`src/rtl/hazard_flush_ctrl_if.sv`:
```
// Hazard/flush control bundle between the pipeline datapath and hazard_flush_ctrl.
// master = pipeline side (drives stage status), slave = controller (drives stage controls).
interface hazard_flush_ctrl_if #(
    parameter int REG_ADDR_W = 5,
    parameter int ADDR_W     = 32
);
    logic [REG_ADDR_W-1:0] id_rs;
    logic [REG_ADDR_W-1:0] id_rt;
    logic                  id_uses_rt;
    logic [REG_ADDR_W-1:0] ex_rt;
    logic                  ex_mem_read;
    logic                  mem_busy;
    logic                  wb_redirect;
    logic [ADDR_W-1:0]     wb_target;

    logic                  pc_write;
    logic                  ifid_write;
    logic                  idex_write;
    logic                  exmem_write;
    logic                  idex_bubble;
    logic                  memwb_bubble;
    logic                  flush_ifid;
    logic                  flush_idex;
    logic                  flush_exmem;
    logic                  mem_abort;
    logic                  pc_redirect;
    logic [ADDR_W-1:0]     pc_target;

    modport master (
        output id_rs, id_rt, id_uses_rt, ex_rt, ex_mem_read, mem_busy, wb_redirect, wb_target,
        input  pc_write, ifid_write, idex_write, exmem_write, idex_bubble, memwb_bubble,
               flush_ifid, flush_idex, flush_exmem, mem_abort, pc_redirect, pc_target
    );

    modport slave (
        input  id_rs, id_rt, id_uses_rt, ex_rt, ex_mem_read, mem_busy, wb_redirect, wb_target,
        output pc_write, ifid_write, idex_write, exmem_write, idex_bubble, memwb_bubble,
               flush_ifid, flush_idex, flush_exmem, mem_abort, pc_redirect, pc_target
    );
endinterface

```
`src/rtl/hazard_flush_ctrl.sv`:
```
// Pipeline hazard/flush controller: WB redirects, data-memory waits, load-use stalls (HAZARD_PERF_EN adds counters).
// Latency: controls are Mealy (same cycle); pc_target registered; redirect costs 2 cycles, load-use 1 cycle.
// Backpressure: mem_busy freezes all stage enables and bubbles MEM/WB until it drops; a redirect overrides it.
module hazard_flush_ctrl #(
    parameter int REG_ADDR_W = 5,
    parameter int ADDR_W     = 32
) (
    input  logic               clk,
    input  logic               reset,
    hazard_flush_ctrl_if.slave bus
`ifdef HAZARD_PERF_EN
    ,
    output logic [15:0]        stall_cnt,
    output logic [15:0]        wait_cnt,
    output logic [15:0]        redirect_cnt
`endif
);

    typedef enum logic [1:0] {RUN, MEMWAIT, REDIRECT} stateT;

    stateT             state;
    stateT             nextState;
    logic [ADDR_W-1:0] tgtQ;
    logic              loadTgt;
    logic              loadUse;

    assign loadUse = bus.ex_mem_read
                  && (bus.ex_rt != {REG_ADDR_W{1'b0}})
                  && ((bus.ex_rt == bus.id_rs) || (bus.id_uses_rt && (bus.ex_rt == bus.id_rt)));

    // Falling edge, shared with the pipeline registers this block steers.
    always_ff @(negedge clk or negedge reset) begin
        if (!reset) begin
            state <= RUN;
            tgtQ  <= '0;
        end else begin
            state <= nextState;
            if (loadTgt) tgtQ <= bus.wb_target;
        end
    end

    always_comb begin
        nextState        = state;
        loadTgt          = 1'b0;
        bus.pc_write     = 1'b0;
        bus.ifid_write   = 1'b0;
        bus.idex_write   = 1'b0;
        bus.exmem_write  = 1'b0;
        bus.idex_bubble  = 1'b0;
        bus.memwb_bubble = 1'b0;
        bus.flush_ifid   = 1'b0;
        bus.flush_idex   = 1'b0;
        bus.flush_exmem  = 1'b0;
        bus.mem_abort    = 1'b0;
        bus.pc_redirect  = 1'b0;
        if (reset) begin
            case (state)
                REDIRECT: begin
                    // WB holds a flushed bubble here, so its redirect flag is stale.
                    bus.pc_write    = 1'b1;
                    bus.ifid_write  = 1'b1;
                    bus.idex_write  = 1'b1;
                    bus.exmem_write = 1'b1;
                    bus.pc_redirect = 1'b1;
                    bus.flush_ifid  = 1'b1;
                    nextState       = RUN;
                end
                default: begin
                    if (bus.wb_redirect) begin
                        bus.ifid_write  = 1'b1;
                        bus.idex_write  = 1'b1;
                        bus.exmem_write = 1'b1;
                        bus.flush_ifid  = 1'b1;
                        bus.flush_idex  = 1'b1;
                        bus.flush_exmem = 1'b1;
                        bus.mem_abort   = bus.mem_busy;
                        loadTgt         = 1'b1;
                        nextState       = REDIRECT;
                    end else if (bus.mem_busy) begin
                        bus.memwb_bubble = 1'b1;
                        nextState        = MEMWAIT;
                    end else begin
                        // Also the release cycle of a wait, so the hazard is re-checked here.
                        bus.pc_write    = !loadUse;
                        bus.ifid_write  = !loadUse;
                        bus.idex_write  = 1'b1;
                        bus.exmem_write = 1'b1;
                        bus.idex_bubble = loadUse;
                        nextState       = RUN;
                    end
                end
            endcase
        end
    end

    assign bus.pc_target = tgtQ;

`ifdef HAZARD_PERF_EN
    always_ff @(negedge clk or negedge reset) begin
        if (!reset) begin
            stall_cnt    <= '0;
            wait_cnt     <= '0;
            redirect_cnt <= '0;
        end else begin
            if (bus.idex_bubble && (stall_cnt != 16'hFFFF))     stall_cnt    <= stall_cnt + 16'd1;
            if (bus.memwb_bubble && (wait_cnt != 16'hFFFF))     wait_cnt     <= wait_cnt + 16'd1;
            if (loadTgt && (redirect_cnt != 16'hFFFF))          redirect_cnt <= redirect_cnt + 16'd1;
        end
    end
`endif

endmodule

```
`src/flat_wrapper.sv`:
```
// flat-port wrapper written by rule: the top's interface ports become plain ports
module hazard_flush_ctrl_flat 
#(
    parameter int REG_ADDR_W = 5,
    parameter int ADDR_W     = 32
)
  (clk, reset, bus_id_rs, bus_id_rt, bus_id_uses_rt, bus_ex_rt, bus_ex_mem_read, bus_mem_busy, bus_wb_redirect, bus_wb_target, bus_pc_write, bus_ifid_write, bus_idex_write, bus_exmem_write, bus_idex_bubble, bus_memwb_bubble, bus_flush_ifid, bus_flush_idex, bus_flush_exmem, bus_mem_abort, bus_pc_redirect, bus_pc_target);
  hazard_flush_ctrl_if #(.REG_ADDR_W(REG_ADDR_W), .ADDR_W(ADDR_W)) bus_i ();
  input  logic clk;
  input  logic reset;
  input wire logic [$bits(bus_i.id_rs)-1:0] bus_id_rs;
  input wire logic [$bits(bus_i.id_rt)-1:0] bus_id_rt;
  input wire logic [$bits(bus_i.id_uses_rt)-1:0] bus_id_uses_rt;
  input wire logic [$bits(bus_i.ex_rt)-1:0] bus_ex_rt;
  input wire logic [$bits(bus_i.ex_mem_read)-1:0] bus_ex_mem_read;
  input wire logic [$bits(bus_i.mem_busy)-1:0] bus_mem_busy;
  input wire logic [$bits(bus_i.wb_redirect)-1:0] bus_wb_redirect;
  input wire logic [$bits(bus_i.wb_target)-1:0] bus_wb_target;
  output wire logic [$bits(bus_i.pc_write)-1:0] bus_pc_write;
  output wire logic [$bits(bus_i.ifid_write)-1:0] bus_ifid_write;
  output wire logic [$bits(bus_i.idex_write)-1:0] bus_idex_write;
  output wire logic [$bits(bus_i.exmem_write)-1:0] bus_exmem_write;
  output wire logic [$bits(bus_i.idex_bubble)-1:0] bus_idex_bubble;
  output wire logic [$bits(bus_i.memwb_bubble)-1:0] bus_memwb_bubble;
  output wire logic [$bits(bus_i.flush_ifid)-1:0] bus_flush_ifid;
  output wire logic [$bits(bus_i.flush_idex)-1:0] bus_flush_idex;
  output wire logic [$bits(bus_i.flush_exmem)-1:0] bus_flush_exmem;
  output wire logic [$bits(bus_i.mem_abort)-1:0] bus_mem_abort;
  output wire logic [$bits(bus_i.pc_redirect)-1:0] bus_pc_redirect;
  output wire logic [$bits(bus_i.pc_target)-1:0] bus_pc_target;
  assign bus_i.id_rs = bus_id_rs;
  assign bus_i.id_rt = bus_id_rt;
  assign bus_i.id_uses_rt = bus_id_uses_rt;
  assign bus_i.ex_rt = bus_ex_rt;
  assign bus_i.ex_mem_read = bus_ex_mem_read;
  assign bus_i.mem_busy = bus_mem_busy;
  assign bus_i.wb_redirect = bus_wb_redirect;
  assign bus_i.wb_target = bus_wb_target;
  assign bus_pc_write = bus_i.pc_write;
  assign bus_ifid_write = bus_i.ifid_write;
  assign bus_idex_write = bus_i.idex_write;
  assign bus_exmem_write = bus_i.exmem_write;
  assign bus_idex_bubble = bus_i.idex_bubble;
  assign bus_memwb_bubble = bus_i.memwb_bubble;
  assign bus_flush_ifid = bus_i.flush_ifid;
  assign bus_flush_idex = bus_i.flush_idex;
  assign bus_flush_exmem = bus_i.flush_exmem;
  assign bus_mem_abort = bus_i.mem_abort;
  assign bus_pc_redirect = bus_i.pc_redirect;
  assign bus_pc_target = bus_i.pc_target;
  hazard_flush_ctrl #(.REG_ADDR_W(REG_ADDR_W), .ADDR_W(ADDR_W)) u_core (.clk(clk), .reset(reset), .bus(bus_i));
endmodule
```
`config.mk`:
```
export PLATFORM = ihp-sg13g2
export DESIGN_NAME = hazard_flush_ctrl_flat
export DESIGN_NICKNAME = d
export VERILOG_FILES = /design/src/rtl/hazard_flush_ctrl_if.sv /design/src/rtl/hazard_flush_ctrl.sv /design/src/flat_wrapper.sv
export SDC_FILE = /design/constraint.sdc
export NUM_CORES = 1
export LEC_CHECK = 0
export CAP_MARGIN = 20
export CORE_MARGIN = 17
export CORE_UTILIZATION = 59
export CTS_CLUSTER_SIZE = 5
export DETAILED_ROUTE_END_ITERATION = 8
export DONT_BUFFER_PORTS = 1
export PLACE_DENSITY = 0.79
export SETUP_SLACK_MARGIN = 0.02
export SLEW_MARGIN = 15
export SYNTH_ARGS = -nofsm -noshare
export SYNTH_HDL_FRONTEND = slang
export SYNTH_SLANG_ARGS = --single-unit
export TNS_END_PERCENT = 20
```
`constraint.sdc`:
```
create_clock -name clk -period 1 [get_ports clk]
set_input_delay 0.05 -clock clk [delete_from_list [all_inputs] [get_ports clk]]
set_output_delay 0.05 -clock clk [all_outputs]
set_load 0.005 [all_outputs]
```
# Word-level counts from Yosys, hierarchy flattened
# Cells that the tools add are included.
# classes
n_reduce_logical,6
n_mul,0
div,0
n_shift,0
n_addsub,0
n_mux,32
bitwise,0
order_cmp,0
n_eq_ne,3
# ops
operator,n
$mux 1,30
$eq 5x5->1,2
$reduce_bool 5->1,1
$mux 2,2
$logic_and 1x1->1,3
$eq 2x2->1 const B,1
$logic_not 1->1,1
$logic_or 1x1->1,1
# totals
wordCells,43
latch_bits,0
ff_bits,34
ram_bits,0
out_inout_bits,43
romBits,0
inputBits,53
n_memories,0

# Depth between registers and ports, before layout
# Gate-level depths: netlist of run 1.
# logic_depth
depth_word,9
ltp_mapped,5
mapped_depth_nobuf,5

==> run_results.csv, run 1 <==
group,metric,value,unit
outcome,status,"finished with violations",
outcome,failed_checks,"setup timing",
clocking,hold_buffers,0,
setup_path,reg2reg_from,"u_core.state[0]",
timing,maxSlewHeadroom,0.919,
route,drc_errors,0,
route,wl_per_cell,35.1,µm
setup_path,crit_start,"u_core.state[0]",
setup_path,path_max_fanout,4,
placed_design,numPortBuffers,0,
die,initial_core_util,0.644,
grt,track_usage,0.0808,
synthesis,ys_ff_latch,34,
placed_design,pre_cts_slack,-208,ps
clocking,clk_pin_slew_worst_paths,30,ps
cells_and_area,area_growth,20.4,%
timing,setup_viol_count_final,48,
cells_and_area,layout.nets,223,
setup_path,required,950,ps
timing,hold_violations,0,
clocking,cts_sinks,34,
power_and_ir_drop,power,3.60,mW
synthesis,synth.most_common_cell,"dfrbpq_1",
timing,drv_slew,0,
timing,max_slew.worst_pin.slew,203,ps
placed_design,dp_cells,120,
placed_design,placed_cell_area,2900,µm²
cells_and_area,antenna_cells,0,
setup_path,end_kind,"output pin",
die,n_tap_cell,0,
synthesis,ys_types,23,
clocking,cts_buffers,9,
synthesis,syn_nets,165,
synthesis,ys_warn_count,1,
route,firstDrtPassIters,4,
cells_and_area,finalNonFillerCells,174,
placed_design,gp_congestion,0.581,
synthesis,ys_seq_area_frac,0.582,
cells_and_area,design_area,3450,µm²
grt,antenna_found_initial,0,
synthesis,netlist_area,2860,µm²
grt,grt-ovfl-total,0,
timing,rsz0062_at_grt,"yes",
synthesis,netlist_top_cells_count,"dfrbpq_1, mux2_1, xor2_1",
die,die-area,10700,µm²
route,drtAntennaViolNets,0,
synthesis,synth.avg_cell_area,25.5,µm²
synthesis,synth_area_leaders,"dfrbpq_1, mux2_1, buf_16, xor2_1, nor2_1",
die,core_area,4440,µm²
flow_run,maxCapViolCount,0,
synthesis,synth_top_area_cell,"dfrbpq_1",
setup_path,r2r_slack,-10,ps
cells_and_area,n_fill_cell,175,
clocking,clkLatencyLatePin,280,ps
grt,grt_max_degree,41,
clocking,htreeDepth,3,
placed_design,place.detailed.hpwl,4290,µm
route,totalWireLength,6110,µm
die,fp-row-count,17,
setup_path,cp.arrival,1370,ps
timing,finalWorstSetupSlack,-416,ps
min_path,min-delay-start,"bus_mem_busy",
grt,grt_pass1_vias,1156,
clocking,clk_path_buf_depth,2,
synthesis,synth_top_area_share,0.582,
power_and_ir_drop,power_density,1040,nW/µm²
route,drt_iter0_drc,67,
timing,clock_skew,24.6,ps
die,ios,96,
grt,grt_pass1_wl,9080,µm
synthesis,synthCells,112,
clocking,root_buffer,"buf_2",
route,vias,1029,
cells_and_area,drive_gt1_frac,0.402,
clocking,cts_tree,"built",
route,vias_per_cell,5.91,
synthesis,synth_flop_cell,"dfrbpq_1",
power_and_ir_drop,power_leakage,89.3,nW
die,dieWidth,104,µm
setup_path,cp-start-kind,"flip-flop",
min_path,hp-class,"in -> out",
setup_path,path_class,"reg -> out",
power_and_ir_drop,ir_worst_vdd,7.61,mV
timing,drv_fanout,0,
die,die_y,104,µm
## logic make-up after synthesis
group | count (synthesis) | synth area share
buffers and inverters | 9 | 0.0666
DFF | 34 | 0.582
xor gates and xnor gates | 10 | 0.0507
and+or+nand+nor | 19 | 0.0704
AOI/OAI and AO/OA | 8 | 0.0273
muxes | 32 | 0.203
## state kept, by name, indices dropped and copies added, names as in the netlist
signal and flops:
u_core.bus.pc_target 32, u_core.state 2
## cell usage in the layout, fill, tap and decap left out, types with 2 or more instances in the layout
master	count
inv_1	41
dfrbpq_2	34
mux2_1	32
buf_2	13
xor2_1	9
buf_1	7
buf_8	7
nor2_2	4
nor4_2	3
and3_1	2
and2_1	2
o21ai_1	2
nor2_1	2
a21oi_2	2
a21oi_1	2
buf_16	2
## path summary, 6_finish.rpt
kind | depth (start not counted) | end
max | 4 | bus_mem_abort
min | 1 | bus_idex_bubble
max reg2reg | 7 | u_core.bus.pc_target[1]
min reg2reg | 1 | u_core.bus.pc_target[7]
max in group asynchronous | 0 | u_core.bus.pc_target[21]
min in group asynchronous | 0 | u_core.bus.pc_target[27]
## through the flow
stage | setup TNS (ps) | hold WS, ps | util
final | -4350 | 129 | 0.776
after global routing | -7440 | 134 | 0.776
after CTS | -4780 | 132 | 0.755
after detailed placement | -7780 | 133 | 0.654
after global placement | -6870 | 133 | 0.654
after floorplan | -4520 | 125 | -
## layer usage
layer | track usage | wire [µm] | share of wire | vias to the layer above
Metal4 | 0.000454 | 55 | 0.0090 | 2
Metal5 | 0 | 47 | 0.0077 | -
Metal3 | 0.120 | 2560 | 0.42 | 12
Metal2 | 0.215 | 3450 | 0.56 | 482
Metal1 | - | - | - | 533
## worst max-delay path: stages (launching register included)
cell      delay (ps)
dfrbpq_2         190
nand2b_2          90
and3_1           130
buf_8            100
and2_1            90
## area by class of cell
cell class                      count  area (µm²)  share of cell area
Clock buffer                        9        81.6              0.0237
Clock inverter                     40         218              0.0632
Inverter                            2        16.3             0.00474
Multi-Input combinational cell     69        1060               0.308
Sequential cell                    34        1730               0.501
Timing Repair Buffer               20         343              0.0995
## report_power, final
part	internal, mW	switching [mW]
Combinational	0.253	0.115
Clock	0.301	0.539
Sequential	2.24	0.146
## what timing repair did
item	4_1_cts	5_1_grt
setup buffers	5	2
gates cloned	0	0
pin swaps	5	4
gates resized for setup	46	10
endpoints found under the setup margin	43	71
No activity file was read; power rests on OpenSTA's default activity.
==> run 2, diff against run 1 <==
--- a/config.mk
+++ b/config.mk
@@ -7,11 +7,10 @@
 export LEC_CHECK = 0
 export CAP_MARGIN = 20
 export CORE_MARGIN = 17
-export CORE_UTILIZATION = 59
+export CORE_UTILIZATION = 34
 export CTS_CLUSTER_SIZE = 5
 export DETAILED_ROUTE_END_ITERATION = 8
 export DONT_BUFFER_PORTS = 1
-export PLACE_DENSITY = 0.79
 export SETUP_SLACK_MARGIN = 0.02
 export SLEW_MARGIN = 15
 export SYNTH_ARGS = -nofsm -noshare
==> run 2 against run 1 <==
Against the previous run:
- the flow still finishes with violations (setup timing)
- final cell count increased by 0.57%
- first-iteration DRC count increased by 42%
- worst setup slack improved by 22 ps
- routed wire length increased by 5.5%
- cell area increased by 1.6%
- largest power group unchanged
==> run_results.csv, run 2 (same netlist as run 1, synthesis figures left out) <==
group,metric,value,unit
timing,rsz0062_at_grt,"yes",
timing,clock_skew,7.08,ps
clocking,hold_buffers,0,
die,die_y,126,µm
route,drc_errors,0,
die,dieWidth,126,µm
clocking,clk_pin_slew_worst_paths,30,ps
clocking,clkLatencyLatePin,210,ps
cells_and_area,design_area,3500,µm²
placed_design,gp_congestion,0.649,
setup_path,cp-start-kind,"flip-flop",
timing,drv_fanout,0,
cells_and_area,layout.nets,224,
grt,grt_max_degree,41,
grt,track_usage,0.0566,
placed_design,dp_cells,122,
placed_design,placed_cell_area,2930,µm²
route,totalWireLength,6450,µm
power_and_ir_drop,power_density,1070,nW/µm²
timing,finalWorstSetupSlack,-394,ps
placed_design,numPortBuffers,0,
timing,max_slew.worst_pin.slew,213,ps
power_and_ir_drop,power,3.74,mW
setup_path,cp_num_cells,4,
setup_path,required,950,ps
clocking,clk_path_buf_depth,2,
route,wl_metal4,50,µm
clocking,cts_tree,"built",
power_and_ir_drop,ir_worst_vdd,5.92,mV
outcome,failed_checks,"setup timing",
timing,maxSlewHeadroom,0.915,
timing,drv_slew,0,
cells_and_area,finalNonFillerCells,175,
grt,grt_pass1_wl,9180,µm
min_path,holdPathStages,1,
outcome,status,"finished with violations",
cells_and_area,final_cell_mix,"inv_1, dfrbpq_2, mux2_1, xor2_1, buf_4",
route,drtAntennaViolNets,0,
grt,antenna_found_initial,0,
die,initial_core_util,0.361,
clocking,htreeDepth,3,
clocking,cts_sinks,34,
cells_and_area,final_common_cell,"inv_1",
route,wl_per_cell,36.8,µm
cells_and_area,largest_reg_flops,32,
min_path,hp-class,"in -> out",
grt,grt-ovfl-total,0,
timing,setup_viol_count_final,27,
setup_path,cp_slowest_cell,"dfrbpq_2",
setup_path,reg2reg_depth,6,
die,fp-row-count,23,
route,firstDrtPassIters,4,
route,drt_iter0_drc,95,
route,wl_metal2,3300,µm
timing,hold_violations,0,
cells_and_area,antenna_cells,0,
clocking,root_buffer,"buf_4",
setup_path,critPathBufInv,1,
cells_and_area,seq_area,1730,µm²
placed_design,pre_cts_slack,-233,ps
setup_path,cpLargestDelayFamily,"simple AND/OR/NAND/NOR gates",
cells_and_area,drive_gt1_frac,0.400,
setup_path,cp.arrival,1340,ps
setup_path,path_class,"reg -> out",
cells_and_area,n_fill_cell,457,
clocking,cts_buffers,9,
placed_design,place.detailed.hpwl,4890,µm
cells_and_area,final_core_util,0.441,
power_and_ir_drop,power_leakage,304,nW
die,core_area,7930,µm²
grt,grt_pass1_vias,1122,
setup_path,end_kind,"output pin",
cells_and_area,area_growth,22.3,%
route,wl_metal3,3100,µm
setup_path,cpPeakStageDelay,190,ps
route,vias_per_cell,5.90,
flow_run,maxCapViolCount,0,
route,vias,1033,
cells_and_area,multi_input_area,1060,µm²
setup_path,path_max_fanout,3,
setup_path,path_cells,"nand2b_2 > and3_2 > buf_2 > and2_1",
die,n_tap_cell,0,
die,ios,96,
die,die-area,15800,µm²
==> run 2: repair_timing <==
action,4_1_cts,5_1_grt
cloned,0,0
pin swaps,4,6
setup buffers,3,2
endpoints found under the setup margin,48,74
resized for setup,26,27
==> run 2: layer usage <==
metal | vias to the layer above | track usage | part of all wire
Metal1 | 538 | - | -
Metal2 | 485 | 0.139 | 0.51
Metal3 | 10 | 0.0927 | 0.48
Metal4 | 0 | 0 | 0.0078
Metal5 | - | 0 | 0
==> run 2: area by class of cell <==
type / count / area share
Clock buffer: 9 / 0.0373
Clock inverter: 40 / 0.0622
Inverter: 2 / 0.00467
Multi-Input combinational cell: 69 / 0.303
Sequential cell: 34 / 0.493
Timing Repair Buffer: 21 / 0.100
==> run 2: final timing paths <==
check	from	to	slack, ps
worst min-delay path	bus_mem_busy	bus_idex_bubble	130
worst min register to register	u_core.state[0]	u_core.state[0]	310
max in group asynchronous	reset	u_core.bus.pc_target[19]	540
worst max register to register	u_core.state[0]	u_core.bus.pc_target[18]	10
min in group asynchronous	reset	u_core.bus.pc_target[1]	430
worst max-delay path	u_core.state[0]	bus_mem_abort	-390
==> run 2: where the power goes <==
group	internal, mW	switching, mW
logic	0.253	0.115
registers	2.24	0.150
clock network	0.454	0.522
total	2.95	0.786
==> run 2: through the flow <==
step                hold WS (ps)  TNS, ps
floorplan                    125    -4520
global placement             135    -7460
detailed placement           134    -8330
CTS                          133    -4660
global route                 137    -4940
finish                       131    -3870
==> run 2: worst register-to-register path, stage by stage, from the launching register on <==
cell	delay (ps)
dfrbpq_2	190
nand2b_2	90
and3_2	150
buf_2	90
buf_8	90
buf_16	80
mux2_1	160
==> run 3, diff against run 2 <==
--- a/config.mk
+++ b/config.mk
@@ -12,6 +12,7 @@
 export DETAILED_ROUTE_END_ITERATION = 8
 export DONT_BUFFER_PORTS = 1
 export SETUP_SLACK_MARGIN = 0.02
+export SKIP_CTS_REPAIR_TIMING = 1
 export SLEW_MARGIN = 15
 export SYNTH_ARGS = -nofsm -noshare
 export SYNTH_HDL_FRONTEND = slang
==> run 3 against run 2 <==
Against the previous run:
- the flow still finishes with violations (setup timing)
- cell area decreased by 1.7%
- critical endpoint unchanged
- highest routed layer unchanged
- count of clock-buffer cells in the layout stayed put
- critical path type unchanged
- global-route usage decreased by 0.071 points
==> run_results.csv, run 3 (same netlist as run 1, synthesis figures left out) <==
group,metric,value,unit
cells_and_area,n_fill_cell,462,
cells_and_area,design_area,3440,µm²
timing,hold_violations,0,
setup_path,required,950,ps
cells_and_area,seq_area,1730,µm²
clocking,cts_buffers,9,
setup_path,end_kind,"output pin",
route,vias_per_cell,5.96,
setup_path,cp.arrival,1340,ps
die,core_area,7930,µm²
cells_and_area,drive_gt1_frac,0.393,
cells_and_area,final_cell_mix,"inv_1, dfrbpq_2, mux2_1, xor2_1, buf_4",
cells_and_area,largest_reg_flops,32,
grt,grtUsagemetal2,0.137,
timing,setup_viol_count_final,27,
placed_design,place.detailed.hpwl,4890,µm
timing,maxSlewHeadroom,0.916,
route,wl_per_cell,36.6,µm
setup_path,cp-start-kind,"flip-flop",
power_and_ir_drop,ir_worst_vdd,5.93,mV
die,fp-row-count,23,
outcome,failed_checks,"setup timing",
clocking,clk_pin_slew_worst_paths,20,ps
grt,metal4_usage,0,
grt,track_usage,0.0559,
timing,rsz0062_at_grt,"yes",
route,totalWireLength,6340,µm
timing,drv_slew,0,
power_and_ir_drop,power_density,1080,nW/µm²
cells_and_area,multi_input_area,1060,µm²
grt,antenna_found_initial,0,
clocking,root_buffer,"buf_4",
route,drc_errors,0,
cells_and_area,final_common_cell,"inv_1",
route,drtAntennaViolNets,0,
route,wl_metal2,3160,µm
grt,grt_pass1_wl,9030,µm
die,initial_core_util,0.361,
die,die-area,15800,µm²
route,vias,1031,
grt,grt_pass1_vias,1111,
route,firstDrtPassIters,4,
setup_path,path_class,"reg -> out",
setup_path,path_max_fanout,3,
grt,use_metal3,0.0920,
die,die_y,126,µm
die,n_tap_cell,0,
timing,clock_skew,9.67,ps
grt,grt-ovfl-total,0,
cells_and_area,antenna_cells,0,
flow_run,maxCapViolCount,0,
outcome,status,"finished with violations",
power_and_ir_drop,power_leakage,306,nW
placed_design,numPortBuffers,0,
timing,drv_fanout,0,
cells_and_area,layout.nets,222,
timing,finalWorstSetupSlack,-394,ps
grt,grt_max_degree,41,
clocking,clk_path_buf_depth,2,
timing,max_slew.worst_pin.slew,210,ps
die,dieWidth,126,µm
die,ios,96,
placed_design,placed_cell_area,2930,µm²
clocking,cts_tree,"built",
route,wl_metal3,3070,µm
placed_design,gp_congestion,0.649,
clocking,clkLatencyLatePin,220,ps
grt,top_usage_layer,"Metal2",
cells_and_area,area_growth,20.3,%
min_path,hp-class,"in -> out",
timing,whs,130,ps
clocking,cts_sinks,34,
route,wl_metal4,104,µm
route,drt_iter0_drc,71,
clocking,htreeDepth,3,
cells_and_area,final_core_util,0.434,
## run 3: cell count changes in the layout (fill, tap and decap cells not counted)
cell / change
buf_16: -1
buf_2: -1
inv_2: +1
inv_4: -1
## run 3: area by class of cell
class | count | share of cell area
clock buffers | 9 | 0.0380
clock inverters | 40 | 0.0633
inverters | 2 | 0.00369
multi-input cells | 69 | 0.308
flip-flops and latches | 34 | 0.501
repair buffers | 19 | 0.0859
## run 3: final timing paths
path,startpoint,endpoint,slack (ps),depth (start not counted)
worst max-delay path,u_core.state[0],bus_mem_abort,-390,4
worst min-delay path,bus_mem_busy,bus_idex_bubble,130,1
worst max register to register,u_core.state[0],u_core.bus.pc_target[18],0,6
worst min register to register,u_core.state[0],u_core.state[0],300,2
max in group asynchronous,reset,u_core.bus.pc_target[14],540,0
min in group asynchronous,reset,u_core.bus.pc_target[9],420,0
## run 3: where the power goes
group / switching, mW / internal, mW
clock network: 0.525 / 0.454
registers: 0.150 / 2.24
logic: 0.112 / 0.241
total: 0.786 / 2.94
## run 3: per-stage QoR
stage          cells  TNS [ps]  setup WS [ps]  total power [mW]
6_report         173     -3950           -394              3.73
5_1_grt          173     -5090           -458              3.96
3_5_place_dp     122     -8330           -233              2.82
3_3_place_gp     122     -7460           -201              2.80
2_1_floorplan    112     -4520           -201              2.70
4_1_cts          170     -4280           -449              3.66
## run 3: critical path: stages (launching register included)
cell,delay (ps)
dfrbpq_2,190
nand2b_2,90
and3_2,160
buf_2,90
and2_1,100
## run 3: metal layers
metal	vias to the layer above	part of all wire
Metal1	534	-
Metal2	475	0.50
Metal3	22	0.48
Metal4	0	0.016
Metal5	-	0
